### src/rtl/player_pkg.sv
// Shared types and playfield constants for the player motion controller.
package player_pkg;

  typedef logic [9:0] coord_t;

  typedef enum logic [1:0] {
    ST_FREE    = 2'd0,
    ST_STUNNED = 2'd1,
    ST_EXPIRED = 2'd2
  } stun_state_t;

  localparam int unsigned X_MIN_PX = 144;
  localparam int unsigned X_MAX_PX = 660;
  localparam int unsigned Y_MIN_PX = 35;
  localparam int unsigned Y_MAX_PX = 515;

  localparam int unsigned BLK_LEFT  = 0;
  localparam int unsigned BLK_RIGHT = 1;
  localparam int unsigned BLK_DOWN  = 2;
  localparam int unsigned BLK_UP    = 3;

endpackage

### src/rtl/player_motion_ctrl_tick_divider.sv
// Wrapping divide-by-DIV counter; tick is high on the cycle it wraps.
module tick_divider #(
  parameter int unsigned DIV = 4
) (
  input  logic clk,
  input  logic rst,
  input  logic en,
  input  logic clr,
  output logic tick
);

  localparam int unsigned CW = (DIV > 1) ? $clog2(DIV) : 1;
  localparam logic [CW-1:0] LAST = CW'(DIV - 1);

  logic [CW-1:0] cnt_q, cnt_d;

  always_comb begin
    tick  = en && (cnt_q == LAST);
    cnt_d = cnt_q;
    if (clr)
      cnt_d = '0;
    else if (en)
      cnt_d = tick ? '0 : cnt_q + 1'b1;
  end

  always_ff @(posedge clk) begin
    if (rst)
      cnt_q <= '0;
    else
      cnt_q <= cnt_d;
  end

endmodule

### src/rtl/player_motion_ctrl.sv
// Player position, stun FSM and blocker proximity flags.
// Build option: PLAYER_DIAGONAL_EN lets both axes move on one tick.
module player_motion_ctrl
  import player_pkg::*;
#(
  parameter int unsigned PLAYER_RADIUS = 25,
  parameter int unsigned INIT_X        = 400,
  parameter int unsigned INIT_Y        = 300,
  parameter int unsigned X_MIN         = X_MIN_PX,
  parameter int unsigned X_MAX         = X_MAX_PX,
  parameter int unsigned Y_MIN         = Y_MIN_PX,
  parameter int unsigned Y_MAX         = Y_MAX_PX,
  parameter int unsigned STEP_DIV      = 200000,
  parameter int unsigned CLK_PER_SEC   = 50000000,
  parameter int unsigned STUN_SECONDS  = 10,
  parameter int unsigned NUM_BLOCKERS  = 2
) (
  input  logic                      clk,
  input  logic                      rst,
  input  logic                      btn_left_n,
  input  logic                      btn_right_n,
  input  logic                      btn_up_n,
  input  logic                      btn_down_n,
  input  logic                      bludged,
  input  logic [10*NUM_BLOCKERS-1:0] blk_x,
  input  logic [10*NUM_BLOCKERS-1:0] blk_y,
  output logic [9:0]                pos_x,
  output logic [9:0]                pos_y,
  output logic [4:0]                stun_time,
  output logic                      stun_done,
  output logic [3:0]                blocked
);

  localparam coord_t X_LO = coord_t'(X_MIN + PLAYER_RADIUS);
  localparam coord_t X_HI = coord_t'(X_MAX - PLAYER_RADIUS);
  localparam coord_t Y_LO = coord_t'(Y_MIN + PLAYER_RADIUS);
  localparam coord_t Y_HI = coord_t'(Y_MAX - PLAYER_RADIUS);
  localparam logic [20:0] NEAR2 =
    21'((2*PLAYER_RADIUS + 2) * (2*PLAYER_RADIUS + 2));
  localparam logic [4:0] STUN_INIT = 5'(STUN_SECONDS);

  stun_state_t state_q, state_d;
  coord_t      pos_x_q, pos_x_d;
  coord_t      pos_y_q, pos_y_d;
  logic [4:0]  stun_q, stun_d;
  logic        done_q, done_d;
  logic [3:0]  blocked_q, blocked_d;
  logic        step_tick, sec_tick;
  logic        stunned;

  assign stunned = (state_q == ST_STUNNED);

  tick_divider #(.DIV(STEP_DIV)) u_step_div (
    .clk  (clk),
    .rst  (rst),
    .en   (1'b1),
    .clr  (1'b0),
    .tick (step_tick)
  );

  tick_divider #(.DIV(CLK_PER_SEC)) u_sec_div (
    .clk  (clk),
    .rst  (rst),
    .en   (stunned),
    .clr  (!stunned),
    .tick (sec_tick)
  );

  always_comb begin
    coord_t      bx, by, dx, dy;
    logic [20:0] dist2;
    bx        = '0;
    by        = '0;
    dx        = '0;
    dy        = '0;
    dist2     = '0;
    blocked_d = '0;
    for (int i = 0; i < NUM_BLOCKERS; i++) begin
      bx    = blk_x[10*i +: 10];
      by    = blk_y[10*i +: 10];
      dx    = (pos_x_q > bx) ? pos_x_q - bx : bx - pos_x_q;
      dy    = (pos_y_q > by) ? pos_y_q - by : by - pos_y_q;
      dist2 = 21'(dx) * 21'(dx) + 21'(dy) * 21'(dy);
      if (dist2 < NEAR2) begin
        if (pos_x_q > bx) blocked_d[BLK_LEFT]  = 1'b1;
        else              blocked_d[BLK_RIGHT] = 1'b1;
        if (pos_y_q > by) blocked_d[BLK_UP]    = 1'b1;
        else              blocked_d[BLK_DOWN]  = 1'b1;
      end
    end
    if (state_q != ST_FREE)
      blocked_d = 4'hF;
  end

  always_comb begin
    logic req_r, req_l, req_u, req_d, v_en;
    req_r = !btn_right_n && btn_left_n;
    req_l = !btn_left_n  && btn_right_n;
    req_d = !btn_down_n  && btn_up_n;
    req_u = !btn_up_n    && btn_down_n;
`ifdef PLAYER_DIAGONAL_EN
    v_en = 1'b1;
`else
    v_en = !(req_r || req_l);
`endif
    pos_x_d = pos_x_q;
    pos_y_d = pos_y_q;
    if (state_q == ST_FREE && step_tick) begin
      if (req_r && !blocked_q[BLK_RIGHT] && pos_x_q < X_HI)
        pos_x_d = pos_x_q + 1'b1;
      else if (req_l && !blocked_q[BLK_LEFT] && pos_x_q > X_LO)
        pos_x_d = pos_x_q - 1'b1;
      if (v_en) begin
        if (req_d && !blocked_q[BLK_DOWN] && pos_y_q < Y_HI)
          pos_y_d = pos_y_q + 1'b1;
        else if (req_u && !blocked_q[BLK_UP] && pos_y_q > Y_LO)
          pos_y_d = pos_y_q - 1'b1;
      end
    end
  end

  always_comb begin
    state_d = state_q;
    stun_d  = stun_q;
    done_d  = done_q;
    unique case (state_q)
      ST_FREE: begin
        stun_d = STUN_INIT;
        done_d = 1'b0;
        if (bludged) state_d = ST_STUNNED;
      end
      ST_STUNNED: begin
        if (!bludged) begin
          state_d = ST_FREE;
          stun_d  = STUN_INIT;
        end else if (sec_tick) begin
          stun_d = (stun_q == 5'd0) ? 5'd0 : stun_q - 1'b1;
          // Expire on the same edge that reaches zero
          if (stun_q <= 5'd1) begin
            state_d = ST_EXPIRED;
            done_d  = 1'b1;
          end
        end
      end
      ST_EXPIRED: begin
        if (!bludged) begin
          state_d = ST_FREE;
          stun_d  = STUN_INIT;
          done_d  = 1'b0;
        end
      end
      default: state_d = ST_FREE;
    endcase
  end

  always_ff @(posedge clk) begin
    if (rst) begin
      state_q   <= ST_FREE;
      pos_x_q   <= coord_t'(INIT_X);
      pos_y_q   <= coord_t'(INIT_Y);
      stun_q    <= STUN_INIT;
      done_q    <= 1'b0;
      blocked_q <= 4'h0;
    end else begin
      state_q   <= state_d;
      pos_x_q   <= pos_x_d;
      pos_y_q   <= pos_y_d;
      stun_q    <= stun_d;
      done_q    <= done_d;
      blocked_q <= blocked_d;
    end
  end

  assign pos_x     = pos_x_q;
  assign pos_y     = pos_y_q;
  assign stun_time = stun_q;
  assign stun_done = done_q;
  assign blocked   = blocked_q;

endmodule

### config.mk
export PLATFORM = asap7
export DESIGN_NAME = player_motion_ctrl
export DESIGN_NICKNAME = d
export VERILOG_FILES = /design/src/rtl/player_pkg.sv /design/src/rtl/player_motion_ctrl_tick_divider.sv /design/src/rtl/player_motion_ctrl.sv
export SDC_FILE = /design/constraint.sdc
export NUM_CORES = 1
export LEC_CHECK = 0
export BUFFER_PORTS_ARGS = -buffer_cell BUFx2_ASAP7_75t_R
export CAP_MARGIN = 20
export CORE_ASPECT_RATIO = 1.2
export CORE_UTILIZATION = 60
export CORNER = TC
export DETAILED_ROUTE_END_ITERATION = 10
export PLACE_DENSITY = 0.8
export REMOVE_ABC_BUFFERS = 1
export SYNTH_ARGS = -nofsm -noshare
export SYNTH_HDL_FRONTEND = slang
export SYNTH_HIERARCHICAL = 1
export SYNTH_MINIMUM_KEEP_SIZE = 0
export SYNTH_SLANG_ARGS = --single-unit
### constraint.sdc
# times in ps, capacitances in fF
create_clock -name clk -period 1956 [get_ports clk]
set_input_delay 391.2 -clock clk [delete_from_list [all_inputs] [get_ports clk]]
set_output_delay 391.2 -clock clk [all_outputs]
set_load 5 [all_outputs]
# ---- Word-level counts from Yosys, hierarchy flattened
# Cells that the tools add are included.
dict set report op_classes {
  n_addsub 17
  mul 4
  n_lt_le_gt_ge 11
  eq_ne 11
  mux 35
  n_bitwise 2
  reduce_logical 36
}
# operator n
set op_table {}
lappend op_table {{multiplier 10 x 10 -> 20 bit} 4}
lappend op_table {{two-way mux 10 bit} 8}
lappend op_table {{subtractor 10 bit} 8}
lappend op_table {{adder 20 x 20 -> 21 bit} 2}
lappend op_table {{< comparator 21 x 12 -> 1 bit (second input constant)} 2}
lappend op_table {{> comparator 10 bit} 4}
lappend op_table {{adder 26 x 1 -> 26 bit (second input constant)} 1}
lappend op_table {{equality test 26 bit (second input constant)} 1}
lappend op_table {{adder 10 x 1 -> 10 bit (second input constant)} 2}
lappend op_table {{two-way mux 5 bit} 4}
lappend op_table {{subtractor 10 x 1 -> 10 bit (second input constant)} 2}
lappend op_table {{adder 18 x 1 -> 18 bit (second input constant)} 1}
lappend op_table {{equality test 18 bit (second input constant)} 1}
lappend op_table {{case mux 5 bit (3 select lines)} 1}
lappend op_table {{logical AND 1 bit} 14}
lappend op_table {{two-way mux 1 bit} 12}
lappend op_table {{two-way mux 4 bit} 3}
lappend op_table {{> comparator 10 x 6 -> 1 bit (second input constant)} 1}
lappend op_table {{> comparator 10 x 8 -> 1 bit (second input constant)} 1}
lappend op_table {{< comparator 10 bit (second input constant)} 1}
lappend op_table {{< comparator 10 x 9 -> 1 bit (second input constant)} 1}
lappend op_table {{two-way mux 2 bit} 5}
lappend op_table {{logical NOT 1 bit} 8}
lappend op_table {{!= test 2 bit (second input constant)} 4}
lappend op_table {{other kinds (21)} 25}
dict set report word_totals {
  register_bits 76
  in_bits 47
  out_inout_bits 30
  word_cells 124
}

# ---- Logic depth before layout (Yosys ltp)
# Gate-level depths: netlist of run 1.
dict set report depth {
  ltp_word 9
  mapped_depth 39
  depth_no_buf 37
}

# ---- Hierarchy
# Netlist of run 1, hierarchy kept.
# mod instances cells_per_inst area_per_inst_um2 seq_area_each_um2
set by_module_without_submodules {}
lappend by_module_without_submodules {player_motion_ctrl 1 2158 240.555 9.331}
lappend by_module_without_submodules {{tick_divider at u_sec_div} 1 133 18.619 7.582}
lappend by_module_without_submodules {{tick_divider at u_step_div} 1 100 13.312 5.249}

# ---- Least setup slack after synthesis of run 1
# Ideal clock, no wire load.
dict set report synth_timing {
  path_type {input -> register}
  start {input blk_x[10]}
  end {register blocked_q[3] (netlist: blocked[3])}
  setup_time_ps 21.1
  arrival_time_ps 1535.5
  required_time_ps 1934.9
  slack_ps 399.4
  path_stages 33
  path_buffers 1
  cell_sequence {AND2x2 > FAx1 > INVx1 > OA211x2 > OA31x2 > OA21x2 > OR2x2 > OA21x2 > XNOR2x2 > BUFx3 > AND2x2 > FAx1 > INVx1 > FAx1 > XNOR2x2 > XNOR2x2 > FAx1 > INVx1 > FAx1 > INVx1 > FAx1 > INVx1 > FAx1 > MAJx2 > MAJx2 > MAJx2 > OA222x2 > OR3x1 > AND5x1 > AND2x2 > OR5x1 > OA21x2 > AOI21x1}
}
dict set report synth_between {
  elab_chain_len 7
  elab_cells_between_ends 9
  classes_between {3 x add/sub; 1 x mul; 2 x order compare; 3 x mux}
}
# item line_no
set synth_rtl {}
lappend synth_rtl {{start, declared} player_motion_ctrl.sv:25} ;# input logic [10*NUM_BLOCKERS-1:0] blk_x,
lappend synth_rtl {{subtractor 10 bit / > comparator 10 bit (equally long branches)} player_motion_ctrl.sv:81} ;# dx = (pos_x_q > bx) ? pos_x_q - bx : bx - pos_x_q;
lappend synth_rtl {{two-way mux 10 bit *} player_motion_ctrl.sv:81}
lappend synth_rtl {{multiplier 10 x 10 -> 20 bit *} player_motion_ctrl.sv:83} ;# dist2 = 21'(dx) * 21'(dx) + 21'(dy) * 21'(dy);
lappend synth_rtl {{adder 20 x 20 -> 21 bit *} player_motion_ctrl.sv:83}
lappend synth_rtl {{< comparator 21 x 12 -> 1 bit *} player_motion_ctrl.sv:84} ;# if (dist2 < NEAR2) begin
lappend synth_rtl {{two-way mux 4 bit *} player_motion_ctrl.sv:84}
lappend synth_rtl {{two-way mux 4 bit *} player_motion_ctrl.sv:91} ;# if (state_q != ST_FREE)
lappend synth_rtl {{end signal, assigned} player_motion_ctrl.sv:170} ;# blocked_q <= blocked_d;
lappend synth_rtl {{end, declared} player_motion_ctrl.sv:47} ;# logic [3:0] blocked_q, blocked_d;
# Mark *: on every way between the ends. The rest lies on a longest branch, timed or not.
# A chain may end at the register's enable or synchronous reset.

# ---- Worst setup path in the final report of run 1
# Ends and elaborated chain as after synthesis.

==> results.txt, run 1 <==
Tot GR Track Use - 12.3%
Num CTS Buffers - 9
Setup Buffers After CTS - 0
Die extent in y - 25.3 um
CP max stage cell - FAx1
Row count - 86
Setup ws final - 332 ps
Final setup TNS - 0 ps
Worst path max stage delay - 92 ps
Type of the worst setup path - primary input to flip-flop
Routed vias - 19,300
CTS Hold Buffers Added - 0
Core box area - 450 um^2
Worst-Margin Slew - 198 ps
Clock sinks - 76
Worst setup startpoint - blk_x[10]
Worst Path Max Fanout - 16
Final Cycle Share - 83.0%
Global-route M3 utilization - 30.1%
Worst Hold Path EP - u_step_div/cnt_q[2]$_SDFFE_PP0P_
Sequential cell area - 22.2 um^2
Largest family of logic cells by synthesized area - simple AND/OR/NAND/NOR gates
Hold path cells - 2
Place WS - 280 ps
Number of port buffers - 76
FF-to-FF path depth - 32
Asr flop ratio synth - 0%
Status - finished, final reports clean
Bufs on Longest Clock Path - 2
Most frequent cells in the layout - INVx1 (427), AND2x2 (229), FAx1 (209)
Worst-Skew Late Latency - 61 ps
RR Endpoint - blocked[2]$_SDFF_PP0_
First DRT Iteration DRCs - 341
Multi-input gate area - 222 um^2
Largest net degree at the start of global routing - 30
Die X - 21.5 um
DR WL/cell - 2.14 um
Dpl cells - 2,537
GR Layer Usage M2 - 24.9%
Synth Instances - 2,391
Crit start category - primary input
CTS root buf - BUFx8
Max-slew violation count - 0
Max Cap Viol - 0
Setup violations, final - 0
Max_slew headroom - 38.2%
Ant. Diodes - 0
Antenna-violating nets left - 0
CP dominant cell by count - FAx1
CTS tree - done
FF-to-FF setup slack - 552 ps
Hold_sp - u_step_div/cnt_q[2]$_SDFFE_PP0P_
Post_cts resized - 0
Commonest non-fill, non-tap cell in the layout - INVx1
Fin area - 278 um^2
DRT Pass-1 Iters - 4
H-tree levels - 3
Layout net count - 2,632
First-pass GRT wire length - 8.89 mm
Complex-gate fraction of the synthesized area - 17.1%
Critical Path End Type - flip-flop
Share of layout cells above drive strength 1 - 40.8%
Filler instances - 2,317
Adder-cell share of the synthesized area - 20.5%
WL final - 5.48 mm
Area Overhead vs Synth - 1.85%
Total gr overflow - 0
Fin crit period - 1624 ps
Drt drc - 0
RSZ-0062 raised after global routing - no
Grt M4 use - 1.88%
Setup Skew - 6.29 ps
XOR/XNOR Fraction of Synth Area - 17.8%
Initial Utilization - 60.5%
I/O pin count - 77
RePlAce Congestion - 0.587
Simple-Gate Fraction of Synth Area - 26.2%
Reg2reg start - pos_x[2]$_SDFFE_PP0P_
WP data required - 1998 ps
Most Crowded Layer GR - M3
Worst Hold Class - flip-flop to flip-flop
#FFs+latches synth - 76
DP HPWL - 4.64 mm
Area after DPL - 274 um^2
Number of hold violations in the final report - 0
Die Footprint - 544 um^2
Post-detailed-route via-to-cell ratio - 7.54
WP data arrival - 1666 ps
Post-Syn Area - 272 um^2
Count of cell types in the netlist - 58
Mean Syn Cell Area - 0.114 um^2
Register area share after synthesis - 8.13%
Worst-path clk slew - 19 ps
Vias in the first global route - 18,500
Yosys Warn Count - 34
Fmax - 616 MHz
Dominant synthesized flop cell - DFFHQNx1
Final Non-Filler Cells - 2,553
==> sequential cells by signal, summed over array words and instances, names as in the netlist <==
name / flops
pos_y: 10
stun_done: 1
pos_x: 10
blocked: 4
stun_time: 5
state_q: 2
u_step_div/cnt_q: 18
u_sec_div/cnt_q: 26
==> worst max-delay path, delay by kind of cell <==
kind / cells / cell delay (ps)
buffers and inverters: 6 / 142
AOI/OAI and AO/OA: 8 / 238
xor gates and xnor gates: 3 / 141
and+or+nand+nor: 6 / 211
adders and majority gates: 10 / 537
==> how the worst max path moves through the flow <==
| stage | endpoint | slack [ps] | depth (start not counted) |
|---|---|---|---|
| 6_report | blocked[3]$_SDFF_PP0_ | 332 | 33 |
| 5_1_grt | blocked[3]$_SDFF_PP0_ | 297 | 33 |
| 4_1_cts | blocked[3]$_SDFF_PP0_ | 344 | 33 |
| 3_5_place_dp | blocked[2]$_SDFF_PP0_ | 280 | 33 |
| 3_3_place_gp | blocked[2]$_SDFF_PP0_ | 307 | 33 |
| 2_1_floorplan | blocked[3]$_SDFF_PP0_ | 391 | 32 |
==> area by class of cell <==
type,instances,area share (%)
Inverter,432,6.83
Tie cell,4,0.0630
Clock buffer,10,0.725
Clock inverter,6,0.473
Sequential cell,76,7.99
Timing Repair Buffer,77,2.03
Multi-Input combinational cell,1776,80.1
Tap cell,172,1.81
==> layer usage <==
metal  up-vias  routed length (um)  part of all wire, %
M1        7260                   -                    -
M2       11000                1750                   32
M3         917                3220                   59
M4          71                 417                  7.6
M5           0                  86                  1.6
M6           0                   0                    0
M7           -                   0                    0
==> kinds of logic after synthesis <==
group,count (synthesis)
flip-flops,76
AND/OR/NAND/NOR,771
XOR/XNOR,301
AO/OA/AOI/OAI,395
adder cells (fa/ha/maj),309
other,2
buffers and inverters,537
==> per-stage QoR <==
step	utilization, %	hold slack (ps)
finish	61.7	65.3
global route	61.7	68.8
detailed placement	60.9	64.6
floorplan	-	62.6
CTS	61.7	65.3
global placement	60.9	64.6
==> cell usage after synthesis, drive strengths merged (9+ instances only) <==
cell type / instances / area [um^2]
INV: 432 / 19.0
AND2: 233 / 20.6
FA: 209 / 42.7
XNOR2: 185 / 29.8
NAND2: 118 / 10.6
XOR2: 116 / 18.7
AO21: 108 / 9.46
BUF: 105 / 9.01
MAJ: 100 / 13.1
AND3: 94 / 8.28
OA21: 83 / 8.47
OR2: 79 / 6.91
DFFHQN: 76 / 22.2
NOR2: 65 / 5.74
OR3: 57 / 5.00
OR4: 49 / 5.02
OA211: 40 / 4.67
OAI21: 39 / 4.55
AND4: 34 / 3.50
AOI21: 27 / 3.15
AO221: 24 / 3.50
AO32: 15 / 1.76
OR5: 14 / 1.63
AND5: 10 / 1.17
NOR3: 10 / 1.60
OA31: 9 / 1.97
Power of run 1 is left out: the tool's default activity adds up to more than one toggle a clock period on the data nets, which glitch-free logic cannot reach.
==> run 2, diff against run 1 <==
--- a/config.mk
+++ b/config.mk
@@ -8,10 +8,10 @@
 export BUFFER_PORTS_ARGS = -buffer_cell BUFx2_ASAP7_75t_R
 export CAP_MARGIN = 20
 export CORE_ASPECT_RATIO = 1.2
-export CORE_UTILIZATION = 60
+export CORE_UTILIZATION = 58
 export CORNER = TC
 export DETAILED_ROUTE_END_ITERATION = 10
-export PLACE_DENSITY = 0.8
+export PLACE_DENSITY = 0.81
 export REMOVE_ABC_BUFFERS = 1
 export SYNTH_ARGS = -nofsm -noshare
 export SYNTH_HDL_FRONTEND = slang
==> constraint.sdc (replaced) <==
# times in ps, capacitances in fF
create_clock -name clk -period 1480 [get_ports clk]
set_input_delay 296 -clock clk [delete_from_list [all_inputs] [get_ports clk]]
set_output_delay 296 -clock clk [all_outputs]
set_load 5 [all_outputs]
==> results.txt, run 2 (synthesis results as in run 1) <==
WP data arrival - 1479 ps
Ant. Diodes - 0
Max Cap Viol - 0
Initial Utilization - 58.9%
Die X - 21.8 um
Type of the worst setup path - primary input to flip-flop
First DRT Iteration DRCs - 489
Antenna-violating nets left - 0
Fin area - 283 um^2
CTS root buf - BUFx8
Max reg flops - 26
Crit start category - primary input
Setup violations, final - 0
I/O pin count - 77
WP data required - 1520 ps
CTS tree - done
Post_cts resized - 0
Row count - 87
Worst Path Max Fanout - 12
Routed wl M4 - 471 um
Most frequent cells in the layout - INVx1 (427), AND2x2 (229), FAx1 (209)
Die Footprint - 561 um^2
Worst-path clk slew - 19 ps
Status - finished, final reports clean
DP HPWL - 4.84 mm
Routed vias - 19,700
Share of layout cells above drive strength 1 - 42.3%
DR WL/cell - 2.13 um
Filler instances - 2,349
Worst Hold Class - flip-flop to flip-flop
Largest net degree at the start of global routing - 30
Number of hold violations in the final report - 0
Max-slew violation count - 0
Post-detailed-route via-to-cell ratio - 7.51
Worst-Skew Late Latency - 57 ps
Core Util, Final - 61.1%
Fin crit period - 1439 ps
WL final - 5.57 mm
Routed length on M2 - 1.69 mm
Die extent in y - 25.7 um
Worst path max stage delay - 87 ps
Vias in the first global route - 19,200
CP max stage cell - FAx1
Setup Skew - 4.29 ps
Num CTS Buffers - 9
Max_slew headroom - 24.4%
Total gr overflow - 0
Multi-input gate area - 222 um^2
Tot GR Track Use - 12.1%
Number of port buffers - 76
Clock sinks - 76
Fmax - 695 MHz
Sequential cell area - 22.2 um^2
Top reg by flops - u_sec_div/cnt_q
Critical Path End Type - flip-flop
DRT Pass-1 Iters - 4
Largest registers - u_sec_div/cnt_q x26, u_step_div/cnt_q x18
Worst-Margin Slew - 242 ps
Commonest non-fill, non-tap cell in the layout - INVx1
H-tree levels - 3
Layout net count - 2,696
Area Overhead vs Synth - 3.80%
DR WL M3 - 3.24 mm
Core box area - 463 um^2
Drt drc - 0
Final Cycle Share - 97.2%
Area after DPL - 279 um^2
RePlAce Congestion - 0.612
Max layer used - M5
Bufs on Longest Clock Path - 2
First-pass GRT wire length - 9.04 mm
CP dominant cell by count - FAx1
[run 2: cell types whose count changed in the layout (fill, tap and decap cells not counted), sizes merged]
| cell | delta |
|---|---|
| BUF | +64 |
| CKINVDC | -2 |
| INV | +1 |
| OAI21 | +1 |
[run 2: worst paths after layout]
check                             startpoint                               to  slack [ps]  cells past startpoint
max reg2reg            pos_x[3]$_SDFFE_PP0P_            blocked[3]$_SDFF_PP0_         146                     30
max                                blk_x[10]            blocked[3]$_SDFF_PP0_          41                     32
min reg2reg  u_sec_div/cnt_q[6]$_SDFFE_PP0P_  u_sec_div/cnt_q[6]$_SDFFE_PP0P_          66                      2
min          u_sec_div/cnt_q[6]$_SDFFE_PP0P_  u_sec_div/cnt_q[6]$_SDFFE_PP0P_          66                      2
[run 2: per-layer routing]
metal / track usage, % / vias to the layer above
M5: 2.87 / 0
M6: 0 / 0
M3: 29.2 / 1093
M1: - / 7390
M7: 0 / -
M4: 1.85 / 108
M2: 23.7 / 11100
[run 2: repair_timing]
| action | CTS | global route |
|---|---|---|
| endpoints found under the setup margin | 0 | 4 |
| setup buffers | 0 | 6 |
| hold buffers | 0 | 0 |
[run 2: cell type report]
type,instances,area share (%)
flip-flops and latches,76,7.84
clock inverters,5,0.242
multi-input cells,1777,78.6
clock buffers,11,0.784
well taps,174,1.79
tie cells,4,0.0619
inverters,432,6.71
repair buffers,140,3.96
[run 2: through the flow]
stage | cells | setup WS [ps] | TNS, ps | hold WS [ps]
6_report | 2619 | 41.1 | 0 | 66.2
5_1_grt | 2619 | -0.956 | -0.956 | 68.1
4_1_cts | 2612 | 39.7 | 0 | 66.1
3_5_place_dp | 2596 | -22.9 | -79.9 | 65.9
3_3_place_gp | 2596 | -8.16 | -17.9 | 64.5
2_1_floorplan | 2288 | 10.5 | 0 | 62.6
[run 2: worst max-delay path: cells and delay by family]
family | cells | cell delay, ps
adder cells (fa/ha/maj) | 9 | 448
AO/OA/AOI/OAI | 3 | 81
buffers and inverters | 7 | 153
XOR/XNOR | 3 | 105
AND/OR/NAND/NOR | 10 | 387
Power of run 2 is left out for the same reason.
==> run 3, diff against run 2 <==
--- a/config.mk
+++ b/config.mk
@@ -8,10 +8,10 @@
 export BUFFER_PORTS_ARGS = -buffer_cell BUFx2_ASAP7_75t_R
 export CAP_MARGIN = 20
 export CORE_ASPECT_RATIO = 1.2
-export CORE_UTILIZATION = 58
+export CORE_UTILIZATION = 45
 export CORNER = TC
 export DETAILED_ROUTE_END_ITERATION = 10
-export PLACE_DENSITY = 0.81
+export PLACE_DENSITY = 0.66
 export REMOVE_ABC_BUFFERS = 1
 export SYNTH_ARGS = -nofsm -noshare
 export SYNTH_HDL_FRONTEND = slang
==> results.txt, run 3 (synthesis results as in run 1) <==
Status - finished, final reports clean
Bufs on Longest Clock Path - 2
Worst-Margin Slew - 210 ps
Largest registers - u_sec_div/cnt_q x26, u_step_div/cnt_q x18
Type of the worst setup path - primary input to flip-flop
DR WL/cell - 2.15 um
Max Cap Viol - 0
Layout net count - 2,705
Max reg flops - 26
Final Cycle Share - 96.9%
I/O pin count - 77
Tot GR Track Use - 9.84%
Drt drc - 0
Fmax - 697 MHz
WP data required - 1520 ps
CP dominant cell by count - FAx1
Routed length on M2 - 2.03 mm
DR WL M3 - 3.20 mm
Share of layout cells above drive strength 1 - 42.5%
Most frequent cells in the layout - INVx1 (427), AND2x2 (229), FAx1 (209)
Num CTS Buffers - 9
First DRT Iteration DRCs - 395
CTS root buf - BUFx8
Number of port buffers - 76
CP max stage cell - FAx1
CTS Hold Buffers Added - 0
H-tree levels - 3
Top reg by flops - u_sec_div/cnt_q
Commonest non-fill, non-tap cell in the layout - INVx1
Largest net degree at the start of global routing - 24
Core Util, Final - 47.6%
Critical Path End Type - flip-flop
Post-detailed-route via-to-cell ratio - 7.39
Setup violations, final - 0
Max_slew headroom - 34.5%
Worst Hold Class - flip-flop to flip-flop
Antenna-violating nets left - 0
Ant. Diodes - 0
Fin crit period - 1434 ps
Crit start category - primary input
RSZ-0062 raised after global routing - no
CTS tree - done
Routed wl M4 - 389 um
Setup Skew - 4.00 ps
Worst-Skew Late Latency - 56 ps
Max-slew violation count - 0
Routed vias - 19,600
Die Footprint - 708 um^2
DRT Pass-1 Iters - 4
Clock sinks - 76
Worst-path clk slew - 17 ps
Post_cts resized - 0
Filler instances - 3,053
WP data arrival - 1475 ps
Row count - 99
First-pass GRT wire length - 9.19 mm
Area Overhead vs Synth - 4.56%
Worst path max stage delay - 83 ps
Core box area - 599 um^2
Die extent in y - 29.0 um
RePlAce Congestion - 0.631
WL final - 5.70 mm
Vias in the first global route - 18,700
Initial Utilization - 45.5%
Worst Path Max Fanout - 11
Number of hold violations in the final report - 0
DP HPWL - 4.89 mm
Total gr overflow - 0
Die X - 24.5 um
[run 3: cell types whose count changed in the layout (fill, tap and decap cells not counted)]
cell	previous run	this run
BUFx3	63	71
INVx3	3	0
BUFx24	1	3
BUFx6f	1	3
BUFx2	76	77
BUFx4f	0	1
CKINVDCx6p67	1	0
OAI21x1	40	39
[run 3: metal layers]
| metal | vias to the layer above | track usage [%] | share of wire, % |
|---|---|---|---|
| M7 | - | 0 | 0 |
| M6 | 0 | 0 | 0 |
| M5 | 0 | 1.34 | 1.5 |
| M4 | 80 | 1.23 | 6.8 |
| M3 | 914 | 22.9 | 56 |
| M2 | 11200 | 21.5 | 36 |
| M1 | 7403 | - | - |
[run 3: path summary, 6_finish.rpt]
kind / start / endpoint / slack, ps / depth (start not counted)
max: blk_y[10] / blocked[3]$_SDFF_PP0_ / 46 / 34
min: stun_time[4]$_SDFFE_PP0P_ / stun_time[4]$_SDFFE_PP0P_ / 67 / 2
max reg2reg: pos_y[1]$_SDFFE_PP0P_ / blocked[2]$_SDFF_PP0_ / 139 / 33
min reg2reg: stun_time[4]$_SDFFE_PP0P_ / stun_time[4]$_SDFFE_PP0P_ / 67 / 2
[run 3: timing repair]
action                                  4_1_cts  5_1_grt
hold endpoints to repair                      0        0
endpoints found under the setup margin        0        4
setup buffers                                 0        1
[run 3: cell type report]
class	instances	area (um^2)	share of cell area [%]
multi-input combinational	1776	222	78.0
clock inverter	1	0.117	0.0409
clock buffer	15	3.28	1.15
sequential	76	22.2	7.78
inverter	432	19.0	6.66
timing repair buffer	150	12.2	4.28
tap	198	5.77	2.03
tie	4	0.175	0.0614
[run 3: critical path, delay by kind of cell]
family / cells / cell delay [ps]
xor+xnor: 2 / 86
fa+ha+maj: 10 / 474
compound gates: 8 / 237
simple gates: 6 / 192
buf+inv: 8 / 183
[run 3: stage by stage]
stage	setup TNS (ps)	instances	hold slack, ps	area, um^2	setup slack [ps]
final	0	2652	66.9	285	45.6
after global placement	-0.862	2635	64.7	281	-0.862
after floorplan	0	2288	62.6	264	10.5
after detailed placement	-35.8	2635	65.8	281	-9.75
after global routing	0	2652	69.2	285	3.11
after CTS	0	2651	66.9	285	51.0
Power of run 3 is left out for the same reason.
